This run uses the ASAP7 PDK with modified .lib files. The gates' delay, capacitance and power values were changed, so the results differ from those of the original ASAP7. The other PDK files (.lef, .gds, wire RC) are unchanged.

===== src/rtl/mult_seq_param.sv =====
// mult_seq_param: sequential WIDTH x WIDTH multiplier reusing one CHUNK x CHUNK multiplier
module mult_seq_param #(
    parameter int WIDTH = 32,
    parameter int CHUNK = 16
) (
    input  logic               clk,
    input  logic               reset,
    input  logic               start,
    input  logic               is_signed,
    input  logic [WIDTH-1:0]   a,
    input  logic [WIDTH-1:0]   b,
    output logic               busy,
    output logic               done,
    output logic [2*WIDTH-1:0] product
);
    localparam int NCH = WIDTH / CHUNK;
    localparam int IW = NCH > 1 ? $clog2(NCH) : 1;
    localparam logic [IW-1:0] LAST = IW'(NCH - 1);

    if (WIDTH % CHUNK != 0) begin : g_bad_width
        $error("mult_seq_param: WIDTH must be an exact multiple of CHUNK");
    end

    typedef enum logic [1:0] {IDLE, CALC, SIGN, DONE} state_t;

    state_t             state_q, state_d;
    logic [WIDTH-1:0]   a_q, a_d, b_q, b_d;
    logic               neg_q, neg_d;
    logic [IW-1:0]      i_q, i_d, j_q, j_d;
    logic [2*WIDTH-1:0] product_q, product_d;
    logic [CHUNK-1:0]   a_c, b_c;
    logic [2*CHUNK-1:0] pp;
    logic [2*WIDTH-1:0] pp_ext;
    logic               accept, last_pair;

    // partial product of the current chunk pair, shifted to its weight
    always_comb begin
        a_c = CHUNK'(a_q >> (CHUNK * 32'(i_q)));
        b_c = CHUNK'(b_q >> (CHUNK * 32'(j_q)));
        pp = {{CHUNK{1'b0}}, a_c} * {{CHUNK{1'b0}}, b_c};
        pp_ext = (2*WIDTH)'(pp) << (CHUNK * (32'(i_q) + 32'(j_q)));
    end

    // sequencing, operand latch, chunk walk and product accumulate/negate
    always_comb begin
        state_d = state_q;
        a_d = a_q;
        b_d = b_q;
        neg_d = neg_q;
        i_d = i_q;
        j_d = j_q;
        product_d = product_q;
        accept = start && (state_q == IDLE || state_q == DONE);
        last_pair = i_q == LAST && j_q == LAST;
        busy = state_q == CALC || state_q == SIGN;
        done = state_q == DONE;
        if (accept) begin
            state_d = CALC;
            a_d = is_signed && a[WIDTH-1] ? -a : a;
            b_d = is_signed && b[WIDTH-1] ? -b : b;
            neg_d = is_signed && (a[WIDTH-1] ^ b[WIDTH-1]);
            product_d = '0;
            i_d = '0;
            j_d = '0;
        end else if (state_q == CALC) begin
            product_d = product_q + pp_ext;
            j_d = j_q == LAST ? '0 : j_q + 1'b1;
            i_d = last_pair ? '0 : (j_q == LAST ? i_q + 1'b1 : i_q);
            state_d = last_pair ? SIGN : CALC;
        end else if (state_q == SIGN) begin
            product_d = neg_q ? -product_q : product_q;
            state_d = DONE;
        end else if (state_q == DONE) begin
            state_d = IDLE;
        end
    end

    // state and datapath registers, cleared asynchronously
    always_ff @(posedge clk or posedge reset) begin
        if (reset) begin
            state_q <= IDLE;
            a_q <= '0;
            b_q <= '0;
            neg_q <= 1'b0;
            i_q <= '0;
            j_q <= '0;
            product_q <= '0;
        end else begin
            state_q <= state_d;
            a_q <= a_d;
            b_q <= b_d;
            neg_q <= neg_d;
            i_q <= i_d;
            j_q <= j_d;
            product_q <= product_d;
        end
    end

    assign product = product_q;
endmodule


===== config.mk =====
export PLATFORM = asap7
export DESIGN_NAME = mult_seq_param
export DESIGN_NICKNAME = d
export VERILOG_FILES = /design/src/rtl/mult_seq_param.sv
export SDC_FILE = /design/constraint.sdc
export NUM_CORES = 1
export LEC_CHECK = 0
export BC_NLDM_LIB_FILES = /design/modified/asap7sc7p5t_AO_RVT_FF_nldm_211120.lib /design/modified/asap7sc7p5t_INVBUF_RVT_FF_nldm_220122.lib /design/modified/asap7sc7p5t_OA_RVT_FF_nldm_211120.lib /design/modified/asap7sc7p5t_SIMPLE_RVT_FF_nldm_211120.lib /design/modified/asap7sc7p5t_SEQ_RVT_FF_nldm_220123.lib
export BUFFER_PORTS_ARGS = -buffer_cell BUFx2_ASAP7_75t_R
export CAP_MARGIN = 0
export CORE_MARGIN = 2
export CORE_UTILIZATION = 45
export CORNER = BC
export CTS_CLUSTER_DIAMETER = 30
export DETAILED_ROUTE_END_ITERATION = 10
export HOLD_SLACK_MARGIN = 12.0
export SLEW_MARGIN = 10
export SYNTH_ARGS = -nofsm -noshare
export SYNTH_HDL_FRONTEND = slang
export SYNTH_SLANG_ARGS = --single-unit

===== constraint.sdc =====
# times in ps, capacitances in fF
create_clock -name clk -period 1370 [get_ports clk]
set_clock_uncertainty 15 [all_clocks]
set_input_delay 68.5 -clock clk [delete_from_list [all_inputs] [get_ports clk]]
set_output_delay 68.5 -clock clk [all_outputs]
set_load 5 [all_outputs]

===== asap7_excerpts/config.mk =====
# Some lines of asap7/config.mk
# A value set with ?= is a default, which the design's own settings replace.
export DONT_USE_CELLS          = *x1p*_ASAP7* *xp*_ASAP7*
export DONT_USE_CELLS          += SDF* ICG*
export IO_PLACER_H             ?= M4
export IO_PLACER_V             ?= M5
export MIN_ROUTING_LAYER       ?= M2
export MIN_CLK_ROUTING_LAYER   ?= M4
export MAX_ROUTING_LAYER       ?= M7

===== asap7_excerpts/tech.lef =====
# Some lines of asap7/lef/asap7_tech_1x_201209.lef
LAYER M1
  TYPE ROUTING ;
  DIRECTION VERTICAL ;
  PITCH 0.036 ;
  WIDTH 0.018 ;
END M1
LAYER M2
  TYPE ROUTING ;
  DIRECTION HORIZONTAL ;
  WIDTH 0.018 ;
  PITCH 0.045 0.036 ;
END M2
LAYER M3
  TYPE ROUTING ;
  DIRECTION VERTICAL ;
  PITCH 0.036 ;
  WIDTH 0.018 ;
END M3
LAYER M4
  TYPE ROUTING ;
  DIRECTION HORIZONTAL ;
  PITCH 0.048 ;
  WIDTH 0.024 ;
END M4
LAYER M5
  TYPE ROUTING ;
  DIRECTION VERTICAL ;
  PITCH 0.048 ;
  WIDTH 0.024 ;
END M5
LAYER M6
  TYPE ROUTING ;
  DIRECTION HORIZONTAL ;
  PITCH 0.064 ;
  WIDTH 0.032 ;
END M6
LAYER M7
  TYPE ROUTING ;
  DIRECTION VERTICAL ;
  PITCH 0.064 ;
  WIDTH 0.032 ;
  TYPE ROUTING ;
  DIRECTION VERTICAL ;
END M7
# Some lines of asap7/lef/asap7sc7p5t_28_R_1x_220121a.lef
SITE asap7sc7p5t
  CLASS CORE ;
  SIZE 0.054 BY 0.270 ;
END asap7sc7p5t

===== asap7_excerpts/setRC.tcl =====
# Some lines of asap7/setRC.tcl
# kohm/um and fF/um, for estimates until the routed wires are extracted.
set_layer_rc -layer M2 -resistance 4.62311E-02 -capacitance 1.84542E-01
set_layer_rc -layer M3 -resistance 3.63251E-02 -capacitance 1.53955E-01
set_layer_rc -layer M4 -resistance 2.03083E-02 -capacitance 1.89434E-01
set_layer_rc -layer M5 -resistance 1.93005E-02 -capacitance 1.71593E-01
set_layer_rc -layer M6 -resistance 1.18619E-02 -capacitance 1.76146E-01
set_layer_rc -layer M7 -resistance 1.25311E-02 -capacitance 1.47030E-01
set_wire_rc -signal -resistance 3.23151E-02 -capacitance 1.73323E-01
set_wire_rc -clock -resistance 5.13971E-02 -capacitance 1.44549E-01

===== asap7_excerpts/modified/cells.lib =====
/* modified .lib: these are not the original PDK's values */
/* Excerpt of the modified library that the flow read. It holds, for a selection of cell families,
   the type with the most instances after synthesis (run 1). Some cells of the worst setup path
   after layout (run 1) are included. Some of that path's arcs have their delay table, with only the
   index points near the path's slews and loads. Where several tables fit an arc's edges, the
   slowest sets its delay; tables that set no delay on this path are left out. Further tables are
   examples, with their first few index points only. Units and nominal conditions, the same in each
   file, are given once. Everything else is left out. */
/* /design/modified/asap7sc7p5t_AO_RVT_FF_nldm_211120.lib (modified) */
library (asap7sc7p5t_AO_RVT_FF_nldm_211120) {
  delay_model : table_lookup;
  capacitive_load_unit (1,ff);
  leakage_power_unit : "1pW";
  time_unit : "1ps";
  voltage_unit : "1V";
  nom_voltage : 0.77;
  lu_table_template (delay_template_7x7_x1) {
    variable_1 : input_net_transition;
    variable_2 : total_output_net_capacitance;
  }
  cell (AO21x1_ASAP7_75t_R) {
    area : 0.08748;
    leakage_power () {
      value : 62.3315;
    }
    pin (Y) {
      direction : output;
      function : "(A1 * A2) + (B)";
    }
    pin (A1) {
      direction : input;
      capacitance : 0.78121;
      rise_capacitance : 0.78121;
      fall_capacitance : 0.770612;
    }
    pin (A2) {
      direction : input;
      capacitance : 0.799058;
      rise_capacitance : 0.799058;
      fall_capacitance : 0.798841;
    }
    pin (B) {
      direction : input;
      capacitance : 0.799423;
      rise_capacitance : 0.789791;
      fall_capacitance : 0.799423;
    }
  }
  cell (AO21x2_ASAP7_75t_R) {
    area : 0.10206;
    pin (Y) {
      direction : output;
      function : "(A1 * A2) + (B)";
      timing () {
        related_pin : "A1";
        timing_sense : positive_unate;
        timing_type : combinational;
        cell_fall (delay_template_7x7_x1) {
          index_1 ("10, 20");
          index_2 ("2.88, 5.76");
          values ( \
            "20.0729, 23.9531", \
            "23.0262, 26.8907" \
          );
        }
      }
    }
    pin (A1) {
      direction : input;
      capacitance : 0.78074;
      rise_capacitance : 0.78074;
      fall_capacitance : 0.772263;
    }
    pin (A2) {
      direction : input;
      capacitance : 0.800803;
      rise_capacitance : 0.800707;
      fall_capacitance : 0.800803;
    }
    pin (B) {
      direction : input;
      capacitance : 0.801122;
      rise_capacitance : 0.792056;
      fall_capacitance : 0.801122;
    }
  }
}
/* /design/modified/asap7sc7p5t_INVBUF_RVT_FF_nldm_220122.lib (modified) */
library (asap7sc7p5t_INVBUF_RVT_FF_nldm_211120) {
  lu_table_template (delay_template_7x7_x1) {
    variable_1 : input_net_transition;
    variable_2 : total_output_net_capacitance;
  }
  cell (BUFx2_ASAP7_75t_R) {
    area : 0.0729;
    leakage_power () {
      value : 74.8016;
    }
    pin (Y) {
      direction : output;
      function : "A";
      timing () {
        related_pin : "A";
        timing_sense : positive_unate;
        timing_type : combinational;
        cell_rise (delay_template_7x7_x1) {
          index_1 ("5, 10");
          index_2 ("1.44, 2.88");
          values ( \
            "16.5546, 19.5381", \
            "18.5437, 21.5197" \
          );
        }
      }
    }
    pin (A) {
      direction : input;
      capacitance : 0.600124;
      rise_capacitance : 0.600124;
      fall_capacitance : 0.599774;
    }
  }
  cell (INVx1_ASAP7_75t_R) {
    area : 0.04374;
    leakage_power () {
      value : 28.0499;
    }
    pin (Y) {
      direction : output;
      function : "!A";
      timing () {
        related_pin : "A";
        timing_sense : negative_unate;
        timing_type : combinational;
        cell_rise (delay_template_7x7_x1) {
          index_1 ("5, 10, 20, 40");
          index_2 ("2.88, 5.76");
          values ( \
            "8.20395, 13.8741", \
            "9.44115, 15.1409", \
            "12.0557, 17.7584", \
            "16.0805, 22.9565" \
          );
        }
      }
    }
    pin (A) {
      direction : input;
      capacitance : 0.731576;
      rise_capacitance : 0.731535;
      fall_capacitance : 0.731576;
    }
  }
}
/* /design/modified/asap7sc7p5t_OA_RVT_FF_nldm_211120.lib (modified) */
library (asap7sc7p5t_OA_RVT_FF_nldm_211120) {
  lu_table_template (delay_template_7x7_x1) {
    variable_1 : input_net_transition;
    variable_2 : total_output_net_capacitance;
  }
  cell (OA211x2_ASAP7_75t_R) {
    area : 0.11664;
    pin (Y) {
      direction : output;
      function : "(A1 * B * C) + (A2 * B * C)";
      timing () {
        related_pin : "C";
        timing_sense : positive_unate;
        timing_type : combinational;
        when : "(A1 * A2 * B)";
        cell_fall (delay_template_7x7_x1) {
          index_1 ("10, 20, 40");
          index_2 ("1.44, 2.88, 5.76");
          values ( \
            "28.3839, 31.2724, 35.8533", \
            "31.6318, 34.5252, 39.0911", \
            "38.6555, 41.5509, 46.1038" \
          );
        }
      }
    }
    pin (A1) {
      direction : input;
      capacitance : 0.649399;
      rise_capacitance : 0.643967;
      fall_capacitance : 0.649399;
    }
    pin (A2) {
      direction : input;
      capacitance : 0.684503;
      rise_capacitance : 0.68408;
      fall_capacitance : 0.684503;
    }
    pin (B) {
      direction : input;
      capacitance : 0.52442;
      rise_capacitance : 0.52442;
      fall_capacitance : 0.516349;
    }
    pin (C) {
      direction : input;
      capacitance : 0.536713;
      rise_capacitance : 0.536713;
      fall_capacitance : 0.52697;
    }
  }
  cell (OA21x2_ASAP7_75t_R) {
    area : 0.10206;
    leakage_power () {
      value : 71.0358;
    }
    pin (Y) {
      direction : output;
      function : "(A1 * B) + (A2 * B)";
    }
    pin (A1) {
      direction : input;
      capacitance : 0.742028;
      rise_capacitance : 0.732144;
      fall_capacitance : 0.742028;
    }
    pin (A2) {
      direction : input;
      capacitance : 0.778188;
      rise_capacitance : 0.778188;
      fall_capacitance : 0.778105;
    }
    pin (B) {
      direction : input;
      capacitance : 0.763585;
      rise_capacitance : 0.763585;
      fall_capacitance : 0.755102;
    }
  }
}
/* /design/modified/asap7sc7p5t_SIMPLE_RVT_FF_nldm_211120.lib (modified) */
library (asap7sc7p5t_SIMPLE_RVT_FF_nldm_250407) {
  lu_table_template (delay_template_7x7) {
    variable_1 : input_net_transition;
    variable_2 : total_output_net_capacitance;
  }
  power_lut_template (power_template_7x7) {
    variable_1 : input_transition_time;
    variable_2 : total_output_net_capacitance;
  }
  cell (AND2x2_ASAP7_75t_R) {
    area : 0.08748;
    cell_leakage_power : 77.6811;
    leakage_power () {
      value : 77.6811;
    }
    pin (Y) {
      direction : output;
      function : "(A * B)";
      timing () {
        related_pin : "A";
        timing_sense : positive_unate;
        timing_type : combinational;
        cell_rise (delay_template_7x7) {
          index_1 ("5, 10");
          index_2 ("1.44, 2.88, 5.76");
          values ( \
            "11.8744, 13.9077, 17.4151", \
            "12.667, 14.6983, 18.2011" \
          );
        }
      }
    }
    pin (A) {
      direction : input;
      capacitance : 0.763461;
      rise_capacitance : 0.763461;
      fall_capacitance : 0.748219;
    }
    pin (B) {
      direction : input;
      capacitance : 0.778965;
      rise_capacitance : 0.777788;
      fall_capacitance : 0.778965;
    }
  }
  cell (FAx1_ASAP7_75t_R) {
    area : 0.20412;
    cell_leakage_power : 142.521;
    leakage_power () {
      value : 142.521;
    }
    pin (CON) {
      direction : output;
      function : "(!A * !B) + (!A * !CI) + (!B * !CI)";
      internal_power () {
        related_pin : "CI";
        rise_power (power_template_7x7) {
          index_1 ("5, 10");
          index_2 ("0.72, 1.44, 2.88");
          values ( \
            "1.14451, 1.15239, 1.15819", \
            "1.12766, 1.14002, 1.1507" \
          );
        }
      }
    }
    pin (SN) {
      direction : output;
      function : "(A * B * !CI) + (A * !B * CI) + (!A * B * CI) + (!A * !B * !CI)";
      timing () {
        related_pin : "A";
        timing_sense : positive_unate;
        timing_type : combinational;
        when : "(B * !CI)";
        cell_fall (delay_template_7x7) {
          index_1 ("20, 40, 80");
          index_2 ("0.72, 1.44");
          values ( \
            "27.1815, 35.3499", \
            "30.6426, 39.134", \
            "36.2597, 45.5021" \
          );
        }
      }
    }
    pin (A) {
      direction : input;
      capacitance : 2.20674;
      rise_capacitance : 2.20674;
      fall_capacitance : 2.20471;
    }
    pin (B) {
      direction : input;
      capacitance : 2.42134;
      rise_capacitance : 2.41781;
      fall_capacitance : 2.42134;
    }
    pin (CI) {
      direction : input;
      capacitance : 1.78339;
      rise_capacitance : 1.78096;
      fall_capacitance : 1.78339;
    }
  }
  cell (NAND2x1_ASAP7_75t_R) {
    area : 0.08748;
    cell_leakage_power : 65.7205;
    leakage_power () {
      value : 65.7205;
    }
    pin (Y) {
      direction : output;
      function : "(!A) + (!B)";
      timing () {
        related_pin : "B";
        timing_sense : negative_unate;
        timing_type : combinational;
        cell_rise (delay_template_7x7) {
          index_1 ("10, 20, 40");
          index_2 ("0.72, 1.44");
          values ( \
            "6.2431, 7.93311", \
            "8.03696, 10.272", \
            "10.6638, 13.592" \
          );
        }
      }
    }
    pin (A) {
      direction : input;
      capacitance : 1.32715;
      rise_capacitance : 1.32715;
      fall_capacitance : 1.28573;
    }
    pin (B) {
      direction : input;
      capacitance : 1.32908;
      rise_capacitance : 1.3271;
      fall_capacitance : 1.32908;
    }
  }
  cell (NOR2x1_ASAP7_75t_R) {
    area : 0.08748;
    cell_leakage_power : 21.1015;
    leakage_power () {
      value : 21.1015;
    }
    pin (Y) {
      direction : output;
      function : "(!A * !B)";
      timing () {
        related_pin : "A";
        timing_sense : negative_unate;
        timing_type : combinational;
        cell_fall (delay_template_7x7) {
          index_1 ("160, 320");
          index_2 ("2.88, 5.76, 11.52");
          values ( \
            "49.3038, 67.8654, 96.977", \
            "65.4523, 89.4778, 127.852" \
          );
        }
      }
    }
    pin (A) {
      direction : input;
      capacitance : 1.1657;
      rise_capacitance : 1.12644;
      fall_capacitance : 1.1657;
    }
    pin (B) {
      direction : input;
      capacitance : 1.18148;
      rise_capacitance : 1.18148;
      fall_capacitance : 1.17939;
    }
  }
  cell (OR2x2_ASAP7_75t_R) {
    area : 0.08748;
    cell_leakage_power : 56.6035;
    leakage_power () {
      value : 56.6035;
    }
    pin (Y) {
      direction : output;
      function : "(A) + (B)";
    }
    pin (A) {
      direction : input;
      capacitance : 0.740614;
      rise_capacitance : 0.724349;
      fall_capacitance : 0.740614;
    }
    pin (B) {
      direction : input;
      capacitance : 0.737934;
      rise_capacitance : 0.737934;
      fall_capacitance : 0.737198;
    }
  }
  cell (OR4x1_ASAP7_75t_R) {
    area : 0.10206;
    pin (Y) {
      direction : output;
      function : "(A) + (B) + (C) + (D)";
      timing () {
        related_pin : "D";
        timing_sense : positive_unate;
        timing_type : combinational;
        cell_fall (delay_template_7x7) {
          index_1 ("5, 10, 20, 40");
          index_2 ("1.44, 2.88, 5.76");
          values ( \
            "24.1018, 28.1028, 34.8378", \
            "24.7758, 28.7725, 35.507", \
            "26.0628, 30.0593, 36.7815", \
            "28.1349, 32.1891, 38.9687" \
          );
        }
      }
    }
    pin (A) {
      direction : input;
      capacitance : 0.84744;
      rise_capacitance : 0.84744;
      fall_capacitance : 0.84544;
    }
    pin (B) {
      direction : input;
      capacitance : 0.791602;
      rise_capacitance : 0.776766;
      fall_capacitance : 0.791602;
    }
    pin (C) {
      direction : input;
      capacitance : 0.789911;
      rise_capacitance : 0.773569;
      fall_capacitance : 0.789911;
    }
    pin (D) {
      direction : input;
      capacitance : 0.813271;
      rise_capacitance : 0.795504;
      fall_capacitance : 0.813271;
    }
  }
  cell (TIEHIx1_ASAP7_75t_R) {
    area : 0.04374;
    cell_leakage_power : 0.536205;
    leakage_power () {
      value : 0.536205;
    }
    pin (H) {
      direction : output;
      function : "1";
    }
  }
  cell (XNOR2x2_ASAP7_75t_R) {
    area : 0.16038;
    cell_leakage_power : 91.0754;
    leakage_power () {
      value : 91.0754;
    }
    pin (Y) {
      direction : output;
      function : "(A * B) + (!A * !B)";
      internal_power () {
        related_pin : "B";
        rise_power (power_template_7x7) {
          index_1 ("5, 10");
          index_2 ("1.44, 2.88");
          values ( \
            "2.62658, 2.66803", \
            "2.60149, 2.64046" \
          );
        }
      }
    }
    pin (A) {
      direction : input;
      capacitance : 1.36362;
      rise_capacitance : 1.35555;
      fall_capacitance : 1.36362;
    }
    pin (B) {
      direction : input;
      capacitance : 1.27807;
      rise_capacitance : 1.27807;
      fall_capacitance : 1.15695;
    }
  }
  cell (XOR2x2_ASAP7_75t_R) {
    area : 0.16038;
    pin (Y) {
      direction : output;
      function : "(A * !B) + (!A * B)";
      timing () {
        related_pin : "A";
        timing_sense : non_unate;
        timing_type : combinational;
        cell_rise (delay_template_7x7) {
          index_1 ("40, 80");
          index_2 ("1.44, 2.88");
          values ( \
            "31.3886, 34.001", \
            "37.0121, 39.6316" \
          );
        }
      }
    }
    pin (A) {
      direction : input;
      capacitance : 1.25474;
      rise_capacitance : 1.15759;
      fall_capacitance : 1.25474;
    }
    pin (B) {
      direction : input;
      capacitance : 1.36299;
      rise_capacitance : 1.36299;
      fall_capacitance : 1.35475;
    }
  }
}
/* /design/modified/asap7sc7p5t_SEQ_RVT_FF_nldm_220123.lib (modified) */
library (asap7sc7p5t_SEQ_RVT_FF_nldm_220123) {
  lu_table_template (delay_template_7x7) {
    variable_1 : input_net_transition;
    variable_2 : total_output_net_capacitance;
  }
  power_lut_template (passive_power_template_7x1) {
    variable_1 : input_transition_time;
  }
  cell (DFFASRHQNx1_ASAP7_75t_R) {
    area : 0.37908;
    leakage_power () {
      value : 89.6154;
    }
    pin (QN) {
      direction : output;
      function : "IQN";
      timing () {
        related_pin : "CLK";
        timing_sense : non_unate;
        timing_type : rising_edge;
        cell_fall (delay_template_7x7) {
          index_1 ("10, 20");
          index_2 ("11.52, 23.04");
          values ( \
            "84.4791, 116.344", \
            "87.7019, 119.561" \
          );
        }
      }
    }
    pin (CLK) {
      direction : input;
      capacitance : 0.538373;
      rise_capacitance : 0.538373;
      fall_capacitance : 0.538165;
      internal_power () {
        when : "(!D * !RESETN * !SETN * !QN)";
        rise_power (passive_power_template_7x1) {
          index_1 ("5, 10, 20");
          values ( \
            "0.431505, 0.425261, 0.419214" \
          );
        }
      }
    }
    pin (D) {
      direction : input;
      capacitance : 0.667069;
      rise_capacitance : 0.667069;
      fall_capacitance : 0.663947;
    }
    pin (RESETN) {
      direction : input;
      capacitance : 0.859113;
      rise_capacitance : 0.859113;
      fall_capacitance : 0.856324;
    }
    pin (SETN) {
      direction : input;
      capacitance : 1.24597;
      rise_capacitance : 1.24346;
      fall_capacitance : 1.24597;
    }
    ff (IQN,IQNN) {
      clear : "!SETN";
      clocked_on : "CLK";
      next_state : "!D";
      preset : "!RESETN";
    }
  }
}

(results with the modified .lib)
## Yosys cells after proc, flatten, opt, wreduce, memory -nomap -nowiden

Index checks and enable logic that the tools add are counted.

| storage, ports and cells | value |
|---|---|
| flip-flop bits (word level) | 133 |
| bits in latches | 0 |
| bits in writable memories | 0 |
| ROM bits | 0 |
| output and inout bits | 66 |
| memories | 0 |

| operators by class | value |
|---|---|
| add/subtract/negate cells | 7 |
| multipliers | 1 |
| divide/modulo/power cells | 0 |
| magnitude comparators | 0 |
| equality and inequality tests | 3 |
| shifts and indexed selects | 3 |
| multiplexer cells | 18 |
| bitwise operators | 1 |
| reductions and logical operators | 15 |

Operator list:

| cell | count |
|---|---|
| $mux 64 | 4 |
| $add 64x64->64 | 1 |
| $mux 32 | 2 |
| $neg 32->32 | 2 |
| $neg 64->64 | 1 |
| $shl 32x6->64 | 1 |
| $shr 32x5->16 | 2 |
| $mul 16x16->32 | 1 |
| $mux 2 | 5 |
| $reduce_bool 3->1 | 3 |
| $mux 1 | 7 |
| $logic_and 1x1->1 | 5 |
| $eq 2x2->1 const B | 2 |
| $reduce_and 2->1 | 2 |
| $reduce_bool 4->1 | 1 |
| $add 1x1->1 const B | 2 |
| $add 1x1->2 | 1 |
| $eq 2x1->1 const B | 1 |
| $logic_not 2->1 | 1 |
| $logic_or 1x1->1 | 2 |
| $reduce_bool 2->1 | 1 |
| $xor 1x1->1 | 1 |

## Depth between registers and ports, before layout

Gate-level depths: netlist (run 1).

| depth | value |
|---|---|
| word-level depth | 6 |
| gate-level depth with buffers | 40 |
| depth with buffers taken out | 35 |

## Worst setup path before layout (run 1)

Ideal clock, no wire load.

| timing | value |
|---|---|
| path kind | register to register |
| start | register j_q |
| end | register product_q[56] (netlist: product[56]) |
| library setup time | 17.1 ps |
| data arrival time | 1012.0 ps |
| data required time | 1337.9 ps |
| slack | 325.9 ps |
| stages on the path, launching flop included | 39 |
| buffers on the path | 7 |
| clock period less this slack | 1044.1 ps |
| cells stage by stage | DFFASRHQNx1 -> BUFx6f -> BUFx3 -> BUFx2 -> BUFx2 -> AND2x2 -> AO21x1 -> BUFx2 -> BUFx2 -> OR2x2 -> FAx1 -> FAx1 -> INVx1 -> FAx1 -> INVx1 -> FAx1 -> INVx1 -> FAx1 -> (+3 left out) -> NAND3x1 -> OA21x2 -> OA31x2 -> OA21x2 -> BUFx3 -> XNOR2x2 -> AO21x1 -> AOI211x1 -> NOR2x1 -> AND2x2 -> AO221x1 -> AO21x2 -> AO21x1 -> AO21x2 -> AO21x1 -> XOR2x2 -> AO21x1 -> AO221x1 |

| on the way | value |
|---|---|
| longest elaborated chain between the ends | 6 |
| elaborated cells between the ends (all ways) | 7 |

RTL lines:

| element | RTL line | RTL |
|---|---|---|
| start, declared | 29 | `logic [IW-1:0] i_q, i_d, j_q, j_d;` |
| start signal, assigned | 94 | `j_q <= j_d;` |
| $shr 32x5->16 | 39 | `b_c = CHUNK'(b_q >> (CHUNK * 32'(j_q)));` |
| $mul 16x16->32 | 40 | `pp = {{CHUNK{1'b0}}, a_c} * {{CHUNK{1'b0}}, b_c};` |
| $shl 32x6->64 * | 41 | `pp_ext = (2*WIDTH)'(pp) << (CHUNK * (32'(i_q) + 32'(j_q)));` |
| $add 64x64->64 * | 66 | `product_d = product_q + pp_ext;` |
| $mux 64 * | 65 | `end else if (state_q == CALC) begin` |
| $mux 64 * | 57 | `if (accept) begin` |
| end signal, assigned | 95 | `product_q <= product_d;` |
| end, declared | 30 | `logic [2*WIDTH-1:0] product_q, product_d;` |

Every way passes the cells marked *; elsewhere a longest branch is shown, timed or not.
A chain may end at the register's enable or synchronous reset.

## Worst setup path in the final report (run 1)

| timing | value |
|---|---|
| start | register i_q |
| end | register product_q[63] (netlist: product[63]) |

| on the way | value |
|---|---|
| longest elaborated chain between the ends | 6 |
| elaborated cells between the ends (all ways) | 7 |

RTL lines:

| element | RTL line | RTL |
|---|---|---|
| start, declared | 29 |  |
| start signal, assigned | 93 | `i_q <= i_d;` |
| $shr 32x5->16 | 38 | `a_c = CHUNK'(a_q >> (CHUNK * 32'(i_q)));` |
| $mul 16x16->32 | 40 |  |
| $shl 32x6->64 * | 41 |  |
| $add 64x64->64 * | 66 |  |
| $mux 64 * | 65 |  |
| $mux 64 * | 57 |  |

Marks and branches as above.

## Cells and area after synthesis (run 1), for the excerpt's cell types

Instances and area:

| library cell | count | area of all instances (um^2) |
|---|---|---|
| INVx1 | 387 | 16.927 |
| NOR2x1 | 233 | 20.383 |
| XNOR2x2 | 221 | 35.444 |
| NAND2x1 | 210 | 18.371 |
| FAx1 | 191 | 38.987 |
| BUFx2 | 191 | 13.924 |
| OA21x2 | 190 | 19.391 |
| AO21x1 | 167 | 14.609 |
| OR2x2 | 159 | 13.909 |
| AND2x2 | 144 | 12.597 |
| DFFASRHQNx1 | 133 | 50.418 |
| XOR2x2 | 95 | 15.236 |
| OA211x2 | 45 | 5.249 |
| OR4x1 | 39 | 3.980 |
| AO21x2 | 5 | 0.510 |
| TIEHIx1 | 1 | 0.044 |
| other types (38) | 690 | 84.783 |
| all cells | 3101 | 364.762 |

## Slew, load and delay along the final worst setup path (run 1)

Loads are pin plus wire capacitance. Wire resistance can move a delay away from a plain table lookup.

| start of the path | value |
|---|---|
| path kind | register to register |
| clock arrival at the launching flip-flop | 90.0 ps |

Arcs:

| library cell | arc | transitions | wire delay to the input (ps) | input transition (ps) | load (fF) | arc delay (ps) |
|---|---|---|---|---|---|---|
| DFFASRHQNx1 | CLK to QN | rise to fall | 0.0 | 14.9 | 17.69 | 100.6 |
| INVx2 | A to Y | fall to rise | 3.7 | 119.5 | 28.90 | 56.5 |
| AO21x1 | A1 to Y | rise to rise | 2.7 | 86.0 | 29.17 | 84.6 |
| NOR2x1 | A to Y | rise to fall | 12.8 | 180.9 | 3.10 | 52.8 |
| FAx1 | A to SN | fall to fall | 0.2 | 64.7 | 0.81 | 35.3 |
| INVx1 | A to Y | fall to rise | 0.0 | 26.0 | 2.88 | 13.1 |
| FAx1 | B to SN | rise to fall | 0.3 | 17.4 | 1.96 | 39.9 |
| OR3x1 | A to Y | fall to fall | 0.3 | 38.9 | 0.81 | 22.6 |
| INVx1 | A to Y | fall to rise | 0.1 | 8.9 | 3.67 | 10.6 |
| FAx1 | B to SN | rise to fall | 0.2 | 18.5 | 2.65 | 47.5 |
| XOR2x2 | A to Y | fall to rise | 0.3 | 50.8 | 2.52 | 34.8 |
| FAx1 | B to CON | rise to fall | 0.2 | 12.9 | 6.72 | 34.3 |
| (+9 left out) | -- | -- | -- | -- | -- | -- |
| OR4x1 | D to Y | fall to fall | 0.1 | 32.4 | 5.61 | 37.5 |
| AO32x1 | A3 to Y | fall to fall | 0.6 | 31.1 | 0.74 | 26.1 |
| OA211x2 | A2 to Y | fall to fall | 0.1 | 9.1 | 2.34 | 24.7 |
| OA211x2 | C to Y | fall to fall | 0.3 | 13.5 | 0.96 | 28.6 |
| OR4x1 | D to Y | fall to fall | 0.1 | 9.7 | 2.10 | 26.5 |
| AO21x2 | A1 to Y | fall to fall | 0.3 | 14.9 | 4.04 | 22.5 |
| AO21x1 | A2 to Y | fall to fall | 1.4 | 15.4 | 2.42 | 19.7 |
| AO21x1 | A1 to Y | fall to fall | 0.2 | 14.8 | 3.68 | 23.0 |
| OA21x2 | A1 to Y | fall to fall | 1.1 | 21.5 | 2.20 | 21.5 |
| XNOR2x1 | B to Y | fall to fall | 0.1 | 10.2 | 1.44 | 16.2 |
| NAND2x1 | B to Y | fall to rise | 0.1 | 11.8 | 0.81 | 6.8 |
| AO221x1 | B1 to Y | rise to rise | 0.1 | 24.0 | 0.87 | 21.1 |

| at the end point | value |
|---|---|
| data arrival time | 1176.7 ps |
| data required time | 1420.5 ps |
| slack | 243.8 ps |

(results with the modified .lib)
==> results of run 1 <==
[Yosys cell counts (12+ instances only)]
library cell	instances	area, um2
AO32x1	25	2.92
DFFASRHQNx1	133	50.4
AO22x1	29	3.81
FAx1	191	39.0
XNOR2x1	15	2.62
AND3x1	100	8.75
OR3x1	110	9.62
AND4x1	49	5.00
OR2x2	159	13.9
XOR2x2	95	15.2
AOI211x1	12	2.10
AND2x2	144	12.6
OR4x1	39	3.98
AOI21x1	33	3.85
MAJx2	64	8.40
NAND3x1	17	2.73
BUFx2	191	13.9
OAI21x1	56	6.53
NOR3x1	18	2.89
NAND2x1	210	18.4
OA21x2	190	19.4
INVx1	387	16.9
NOR2x1	233	20.4
BUFx3	16	1.40
OA211x2	45	5.25
AO21x1	167	14.6
OAI22x1	15	2.19
XNOR2x2	221	35.4
OA31x2	18	3.94
AO221x1	16	2.33
[stage by stage]
step / area (um2) / hold slack [ps] / util
global route: 395 / 21.1 / 0.495
global placement: 373 / 33.9 / 0.467
finish: 395 / 24.7 / 0.495
CTS: 395 / 12.3 / 0.495
detailed placement: 373 / 34.1 / 0.467
floorplan: 371 / 32.1 / -
[kinds of logic after synthesis]
family,Yosys count,share of synthesized area
xor+xnor,332,0.147
simple gates,1108,0.279
other cells,1,0.000120
buf+inv,604,0.0917
compound gates,668,0.214
fa+ha+maj,255,0.130
flops,133,0.138
[area by class of cell]
cell class | count | area share
multi-input cells | 2363 | 0.711
flip-flops and latches | 133 | 0.128
repair buffers | 333 | 0.0620
inverters | 390 | 0.0434
well taps | 261 | 0.0193
clock buffers | 19 | 0.0151
tie cells | 133 | 0.0147
clock inverters | 13 | 0.00683
[worst register-to-register path, delay by kind of cell, from the launching register on]
kind            cells  stage delay [ps]
buf+inv             4              101
flops               1              101
simple gates        6              188
xor+xnor            2               51
compound gates     13              391
fa+ha+maj           6              255
[what timing repair did]
action,4_1_cts,5_1_grt
endpoints found under the hold margin,106,0
hold buffers,189,0
setup buffers,0,0
[flip-flops by register name (all words and copies together) (netlist names)]
signal and flops:
a_q 32, b_q 32, i_q 1, j_q 1, neg_q 1, product 64, state_q 2
[routing by layer]
layer | up-vias | share of wire
M1 | 10200 | -
M2 | 16300 | 0.38
M3 | 1673 | 0.51
M4 | 123 | 0.089
M5 | 0 | 0.017
M6 | 0 | 0
M7 | - | 0
[final timing paths]
kind,slack [ps],from,endpoint,cells past startpoint
min,25,is_signed,neg_q,4
max reg2reg,244,i_q,product[63],31
max in group asynchronous,1175,reset,product[8],5
min in group asynchronous,29,reset,b_q[4],4
max,244,i_q,product[63],31
min reg2reg,37,a_q[8],a_q[8],2
==> impl_results.md, run 1 <==
* Status: finished, final reports clean
* Register area at roughly 50 um2
* Most common cell after layout, fill and taps aside: INVx1
* Hold Vio Cnt, Final at 0
* Fill count at 4292
* GR Overflow Total at 0
* Avg Vias per Cell at between 7 and 8
* Worst-Skew Late Latency at around 90 ps
* Top Usage Layer GRT: M2
* CTS max path bufs at 2
* DRT Pass-1 Iters at 4
* WL/cell at about 2.5 um
* Layout Cells excl Fill at about 3600
* Initial drt markers at 711
* Multi-input logic area at 281 um2
* Rows at ~100
* Most frequent cells in the layout: INVx1 (386), BUFx2 (322), NOR2x1 (233)
* Hold/Removal Path Class: input port to flop
* Final nets at between 3000 and 4000
* Avg Inst Size Synth at between 0.1 and 0.15 um2
* M4 GRT Util at 0.0191
* Post-synthesis register bit count at around 130
* M2 usage at 0.247
* Initial Utilization at 0.457
* Most used DFF post-synth: DFFASRHQNx1
* CP Capture Type: flop
* Post-CTS sizing at 0
* # IOs at ~130
* Routed wl M4 at about 820 um
* Gate Count Post-Synth at between 3000 and 4000
* Vias in the first global route at between 20000 and 30000
* Max-cap check violation count at 0
* Peak Freq at roughly 890 MHz
* M3 usage at 0.224
* Total GRT Usage at 0.105
* Sequential element share of the synthesized area at 0.138
* Largest net degree at the start of global routing at 75
* Max Slew Vio Count at 0
* Final setup margin at approximately 240 ps
* Slew at the pin closest to its max-slew limit at about 210 ps
* Horiz. Die Dim at ~32 um
* Pre-CTS setup slack at around 270 ps
* First-pass GRT wire length at between 10 and 15 mm
* CTS sink cnt at between 100 and 150
* Critical Path AT at between 1000 and 1500 ps
* Tcrit/Tclk final at 0.822
* Layout cell share with drive strength beyond 1 at 0.403
* Die ar. at ~0.0011 mm2
* Routed wl M3 at about 4.7 mm
* H-tree levels at 4
* Antenna Nets Post-Route at 0
* Worst EP required at 1421 ps
* Clock slew at reported path FFs at 15 ps
* Slew HR at 0.339
* Final GP Congestion at ~0.60
* Final setup fails at 0
* Routed WL at approximately 9.2 mm
* Async SR Flop Fraction at 1.00
* HPWL Detailed at approximately 7.3 mm
* Setup CP Type: flop to flop
* Number of remaining DRC errors at 0
* CP Launch Type: flop
* Placed Cells at about 3400
* TritonCTS clock tree: done
* Top Family by Delay on Critical Path: compound AO/OA/AOI/OAI gates
* Total core area at 798 um2
* Vias at between 20000 and 30000
* Most used cell, CP: FAx1
* Slowest stage delay, CP at 101 ps
* CP bufs+invs at 4
* Clock buffer count from CTS at 17
* Syn-to-layout area delta at 8.29%
* Die height at approximately 32 um
* Unique masters post-synth at 54
* CTS Root Cell: BUFx8
* ANT cells at 0
* WL M2 at ~3.5 mm
* Mapped cell area at between 300 and 400 um2
* Slowest CP cell: DFFASRHQNx1
* I/O Buffers at around 130
* Yosys warning count at 1
* CP Max Fanout at 26
* Minimum clock period after layout at around 1100 ps
* TNS Setup at 0 ps
* Unrepaired setup endpoints after global routing: false
Power of run 1 is left out: the tool's default activity adds up to more than one toggle a clock period on the data nets, which glitch-free logic cannot reach.
==> inputs of run 2 (changes only) <==
- clock period: 1370 -> 1060 ps (I/O delays scaled with it)
(results with the modified .lib)
==> impl_results.md, run 2 (synthesis gave the netlist of run 1 again) <==
* Status: finished, final reports clean (unchanged)
* Minimum clock period after layout at 1037 ps (was 1126 ps)
* Hold/Removal Path Class: input port to async pin (was input port to flop)
* TNS Setup at 0 ps (unchanged)
* Slowest CP cell: FAx1 (was DFFASRHQNx1)
* CP startpoint: j_q (was i_q)
* CTS sink cnt at 133 (unchanged)
* CP Launch Type: flop (unchanged)
* TritonCTS clock tree: done (unchanged)
* Die ar. at 0.00105 mm2 (unchanged)
* CTS max path bufs at 2 (unchanged)
* Unrepaired setup endpoints after global routing: true (was false)
* ANT cells at 0 (unchanged)
* Reg2reg path depth at 30 (was 31)
* Worst-Skew Late Latency at 104 ps (was 92 ps)
* Initial Utilization at 0.457 (unchanged)
* RR Endpoint: product[56] (was product[63])
* H-tree levels at 4 (unchanged)
* Most used cell, CP: FAx1 (unchanged)
* Final hold slack at 11.7 ps (was 24.7 ps)
* Fill count at 4237 (was 4292)
* Layout cell share with drive strength beyond 1 at 0.422 (was 0.403)
* Max Slew Vio Count at 0 (unchanged)
* Antenna Nets Post-Route at 0 (unchanged)
* Register area at 50.4 um2 (unchanged)
* CP Capture Type: flop (unchanged)
* Largest net degree at the start of global routing at 79 (was 75)
* Setup CP Type: flop to flop (unchanged)
* Most frequent cells in the layout: INVx1 (386), BUFx2 (386), NOR2x1 (233) (was INVx1 (386), BUFx2 (322), NOR2x1 (233))
* M3 usage at 0.222 (was 0.224)
* Max FFs per register at 64 (unchanged)
* Post-CTS sizing at 0 (unchanged)
* Critical Path Sink: product[56] (was product[63])
* Final nets at 3740 (was 3630)
* GR Overflow Total at 0 (unchanged)
* Slew at the pin closest to its max-slew limit at 246 ps (was 211 ps)
* Vias in the first global route at 26300 (was 26100)
* Slew HR at 0.232 (was 0.339)
* Rows at 104 (unchanged)
* DRT Pass-1 Iters at 4 (unchanged)
* Initial drt markers at 720 (was 711)
* WL/cell at 2.45 um (was 2.53 um)
* Final setup margin at 23.4 ps (was 244 ps)
* I/O Buffers at 133 (unchanged)
* Tcrit/Tclk final at 0.978 (was 0.822)
* Total GRT Usage at 0.104 (was 0.105)
* Hold Vio Cnt, Final at 0 (unchanged)
* Multi-input logic area at 281 um2 (unchanged)
* Clock buffer count from CTS at 17 (unchanged)
* # IOs at 134 (unchanged)
* Total core area at 798 um2 (unchanged)
* HPWL Detailed at 7.46 mm (was 7.28 mm)
* M2 usage at 0.241 (was 0.247)
* Avg Vias per Cell at 7.63 (was 7.78)
* Reg-to-Reg Start: j_q (was i_q)
* Final setup fails at 0 (unchanged)
* Final GP Congestion at 0.599 (was 0.605)
* Peak Freq at 965 MHz (was 888 MHz)
* CTS Root Cell: BUFx8 (unchanged)
* M4 GRT Util at 0.0228 (was 0.0191)
* Clock slew at reported path FFs at 16 ps (was 15 ps)
* CP Max Fanout at 14 (was 26)
* Die height at 32.5 um (unchanged)
* Top Usage Layer GRT: M2 (unchanged)
* Layout Cells excl Fill at 3755 (was 3645)
* Slowest stage delay, CP at 96 ps (was 101 ps)
* Placed Cells at 3462 (was 3424)
* Routed WL at 9.21 mm (was 9.22 mm)
* Vias at 28700 (was 28400)
* First-pass GRT wire length at 14.1 mm (was 14.2 mm)
* Horiz. Die Dim at 32.5 um (unchanged)
* Pre-CTS setup slack at 46.8 ps (was 266 ps)
* Critical Path AT at 1100 ps (was 1177 ps)
* R2R Setup Slk at 23 ps (was 244 ps)
* Max-cap check violation count at 0 (unchanged)
* Worst EP required at 1123 ps (was 1421 ps)
* Syn-to-layout area delta at 10.9% (was 8.29%)
* Number of remaining DRC errors at 0 (unchanged)
## run 2: cell count changes in the layout (fill, tap and decap cells not counted)
cell	before	now
INVx5	6	5
BUFx3	10	50
BUFx10	0	2
BUFx6f	1	5
BUFx16f	18	19
BUFx2	322	386
## run 2: worst min-delay path by stage
stage / startpoint / to / slack [ps]
after global placement: b_q[30] / b_q[30] / 34
after global routing: reset / b_q[21] / 15
after CTS: a[10] / a_q[10] / 13
after detailed placement: b_q[30] / b_q[30] / 35
final: reset / b_q[21] / 12
after floorplan: b_q[30] / b_q[30] / 32
## run 2: critical path, delay by kind of cell (launching register included)
family | cells | cell delay [ps]
buffers and inverters | 5 | 112
adders and majority gates | 5 | 259
DFF | 1 | 61
AOI/OAI and AO/OA | 10 | 267
and+or+nand+nor | 7 | 173
xor gates and xnor gates | 3 | 109
## run 2: final cells by class
type,instances,area share
Sequential cell,133,0.125
Tie cell,133,0.0144
Timing Repair Buffer,443,0.0832
Tap cell,261,0.0188
Inverter,390,0.0424
Clock buffer,20,0.0155
Clock inverter,12,0.00642
Multi-Input combinational cell,2363,0.695
## run 2: layer usage
metal  vias to the layer above  share of wire  wire, um
M1                       10400              -         -
M2                       16400           0.38      3480
M3                        1664           0.51      4690
M4                         131          0.090       830
M5                           0          0.022       200
M6                           0              0         0
M7                           -              0         0
## run 2: what timing repair did
item / in CTS / in global routing
hold endpoints to repair: 151 / 0
setup buffers: 0 / 8
endpoints found under the setup margin: 0 / 3
hold buffers: 253 / 0
## run 2: through the flow
step                       util  cell area (um2)
final                     0.507              404
after global routing      0.507              404
after global placement    0.471              376
after CTS                 0.506              404
after detailed placement  0.472              376
after floorplan               -              371
Power of run 2 is left out for the same reason.
==> inputs of run 3 (changes only) <==
--- a/config.mk
+++ b/config.mk
@@ -16,2 +16,3 @@
 export HOLD_SLACK_MARGIN = 12.0
+export RECOVER_POWER = 25
 export SLEW_MARGIN = 10
==> constraint.sdc (replaced) <==
# times in ps, capacitances in fF
create_clock -name clk -period 1060 [get_ports clk]
set_clock_uncertainty 15 [all_clocks]
set_input_delay 106 -clock clk [delete_from_list [all_inputs] [get_ports clk]]
set_output_delay 106 -clock clk [all_outputs]
set_load 5 [all_outputs]
(results with the modified .lib)
==> impl_results.md, run 3 (synthesis gave the netlist of run 1 again) <==
* Peak Freq at 970 MHz (was 965 MHz)
* Final setup fails at 0 (unchanged)
* CTS max path bufs at 2 (unchanged)
* Final nets at 3492 (was 3740)
* CP Launch Type: flop (unchanged)
* CP Capture Type: flop (unchanged)
* Total GRT Usage at 0.102 (was 0.104)
* Max FFs per register at 64 (unchanged)
* Slowest stage delay, CP at 72 ps (was 96 ps)
* I/O Buffers at 133 (unchanged)
* Clock slew at reported path FFs at 17 ps (was 16 ps)
* Failing checks: capacitance limit, slew limit
* Setup CP Type: flop to flop (unchanged)
* Most frequent cells in the layout: INVx1 (387), NOR2x1 (233), XNOR2x2 (221) (was INVx1 (386), BUFx2 (386), NOR2x1 (233))
* Vias in the first global route at 25100 (was 26300)
* H-tree levels at 4 (unchanged)
* Post-CTS sizing at 0 (unchanged)
* HPWL Detailed at 7.47 mm (was 7.46 mm)
* Most used cell, CP: FAx1 (unchanged)
* Most common cell after layout, fill and taps aside: INVx1
* Die ar. at 0.00105 mm2 (unchanged)
* Layout cell share with drive strength beyond 1 at 0.377 (was 0.422)
* # IOs at 134 (unchanged)
* GR Overflow Total at 0 (unchanged)
* Total core area at 798 um2 (unchanged)
* Slew HR at -0.338 (was 0.232)
* CTS Root Cell: BUFx8 (unchanged)
* Number of remaining DRC errors at 0 (unchanged)
* Initial drt markers at 685 (was 720)
* Antenna Nets Post-Route at 0 (unchanged)
* Vias at 27800 (was 28700)
* First-pass GRT wire length at 13.8 mm (was 14.1 mm)
* TNS Setup at 0 ps (unchanged)
* Final GP Congestion at 0.599 (about the same)
* Routed WL at 9.04 mm (was 9.21 mm)
* Max-cap check violation count at 1 (was 0)
* TritonCTS clock tree: done (unchanged)
* DRT Pass-1 Iters at 5 (was 4)
* Avg Vias per Cell at 7.91 (was 7.63)
* Status: finished, violations left (was finished, final reports clean)
* Tcrit/Tclk final at 0.972 (was 0.978)
* Minimum clock period after layout at 1030 ps (was 1037 ps)
* Critical Path AT at 1080 ps (was 1100 ps)
* Clock buffer count from CTS at 17 (unchanged)
* Worst-Skew Late Latency at 93 ps (was 104 ps)
* WL/cell at 2.58 um (was 2.45 um)
* Reg-to-Reg Start: i_q (was j_q)
* Largest net degree at the start of global routing at 79 (unchanged)
* CTS sink cnt at 133 (unchanged)
* Worst EP required at 1110 ps (was 1123 ps)
* Initial Utilization at 0.457 (unchanged)
* Worst Hold Launch: a[23]
* Die height at 32.5 um (unchanged)
* Hold/Removal Path Class: input port to flop (was input port to async pin)
* ANT cells at 0 (unchanged)
* Slowest CP cell: FAx1 (unchanged)
* CP startpoint: i_q (was j_q)
* Slew at the pin closest to its max-slew limit at 428 ps (was 246 ps)
* Hold Vio Cnt, Final at 0 (unchanged)
* Unrepaired setup endpoints after global routing: false (was true)
* Rows at 104 (unchanged)
* CP Max Fanout at 16 (was 14)
* Fill count at 4183 (was 4237)
* Syn-to-layout area delta at 5.76% (was 10.9%)
* Max Slew Vio Count at 95 (was 0)
* Horiz. Die Dim at 32.5 um (unchanged)
run 3: cell types whose count changed in the layout (fill, tap and decap cells not counted), sizes merged:
| cell | previous run | this run |
|---|---|---|
| INV | 396 | 398 |
| BUF | 463 | 213 |
run 3: stage by stage:
step           std cells  hold slack [ps]  utilization  setup WS (ps)  instance area, um2
3_3_place_gp        3460             34.5        0.471           59.8                 376
5_1_grt             3507             28.8        0.484          0.539                 386
3_5_place_dp        3462             34.9        0.472           45.5                 376
6_report            3507             33.0        0.484           29.6                 386
2_1_floorplan       3233             32.1            -           15.9                 371
4_1_cts             3501             15.7        0.483           28.4                 385
run 3: repair_timing:
item / 4_1_cts / 5_1_grt
hold buffers: 7 / 0
endpoints found under the hold margin: 6 / 0
setup endpoints to repair: 0 / 2
setup buffers: 0 / 6
run 3: cell type report:
class                      count  area, um2  share of cell area
multi-input combinational   2363        281               0.728
sequential                   133       50.4               0.131
inverter                     390       17.1              0.0444
timing repair buffer         195       15.5              0.0401
tap                          261       7.61              0.0197
tie                          133       5.82              0.0151
clock buffer                  18       5.63              0.0146
clock inverter                14       2.83             0.00733
run 3: per-layer routing:
metal / routed length (um) / track usage / vias to the layer above
M7: 0 / 0 / -
M6: 0 / 0 / 0
M5: 161 / 0.0161 / 2
M4: 787 / 0.0181 / 130
M3: 4620 / 0.216 / 1688
M2: 3470 / 0.243 / 16000
M1: - / - / 9949
run 3: path summary, 6_finish.rpt:
| check | endpoint | slack, ps | cells past startpoint |
|---|---|---|---|
| setup / recovery | product[63] | 30 | 31 |
| hold / removal | a_q[23] | 33 | 3 |
| hold reg to reg | b_q[30] | 35 | 1 |
| max in group asynchronous | product[10] | 705 | 3 |
| setup reg to reg | product[63] | 30 | 31 |
| min in group asynchronous | b_q[21] | 70 | 2 |
run 3: critical path: cells and delay by family (launching register included):
kind | cells | cell delay, ps
adders and majority gates | 5 | 255
DFF | 1 | 58
and+or+nand+nor | 7 | 167
buffers and inverters | 4 | 107
AOI/OAI and AO/OA | 13 | 333
xor gates and xnor gates | 2 | 51
Power of run 3 is left out for the same reason.
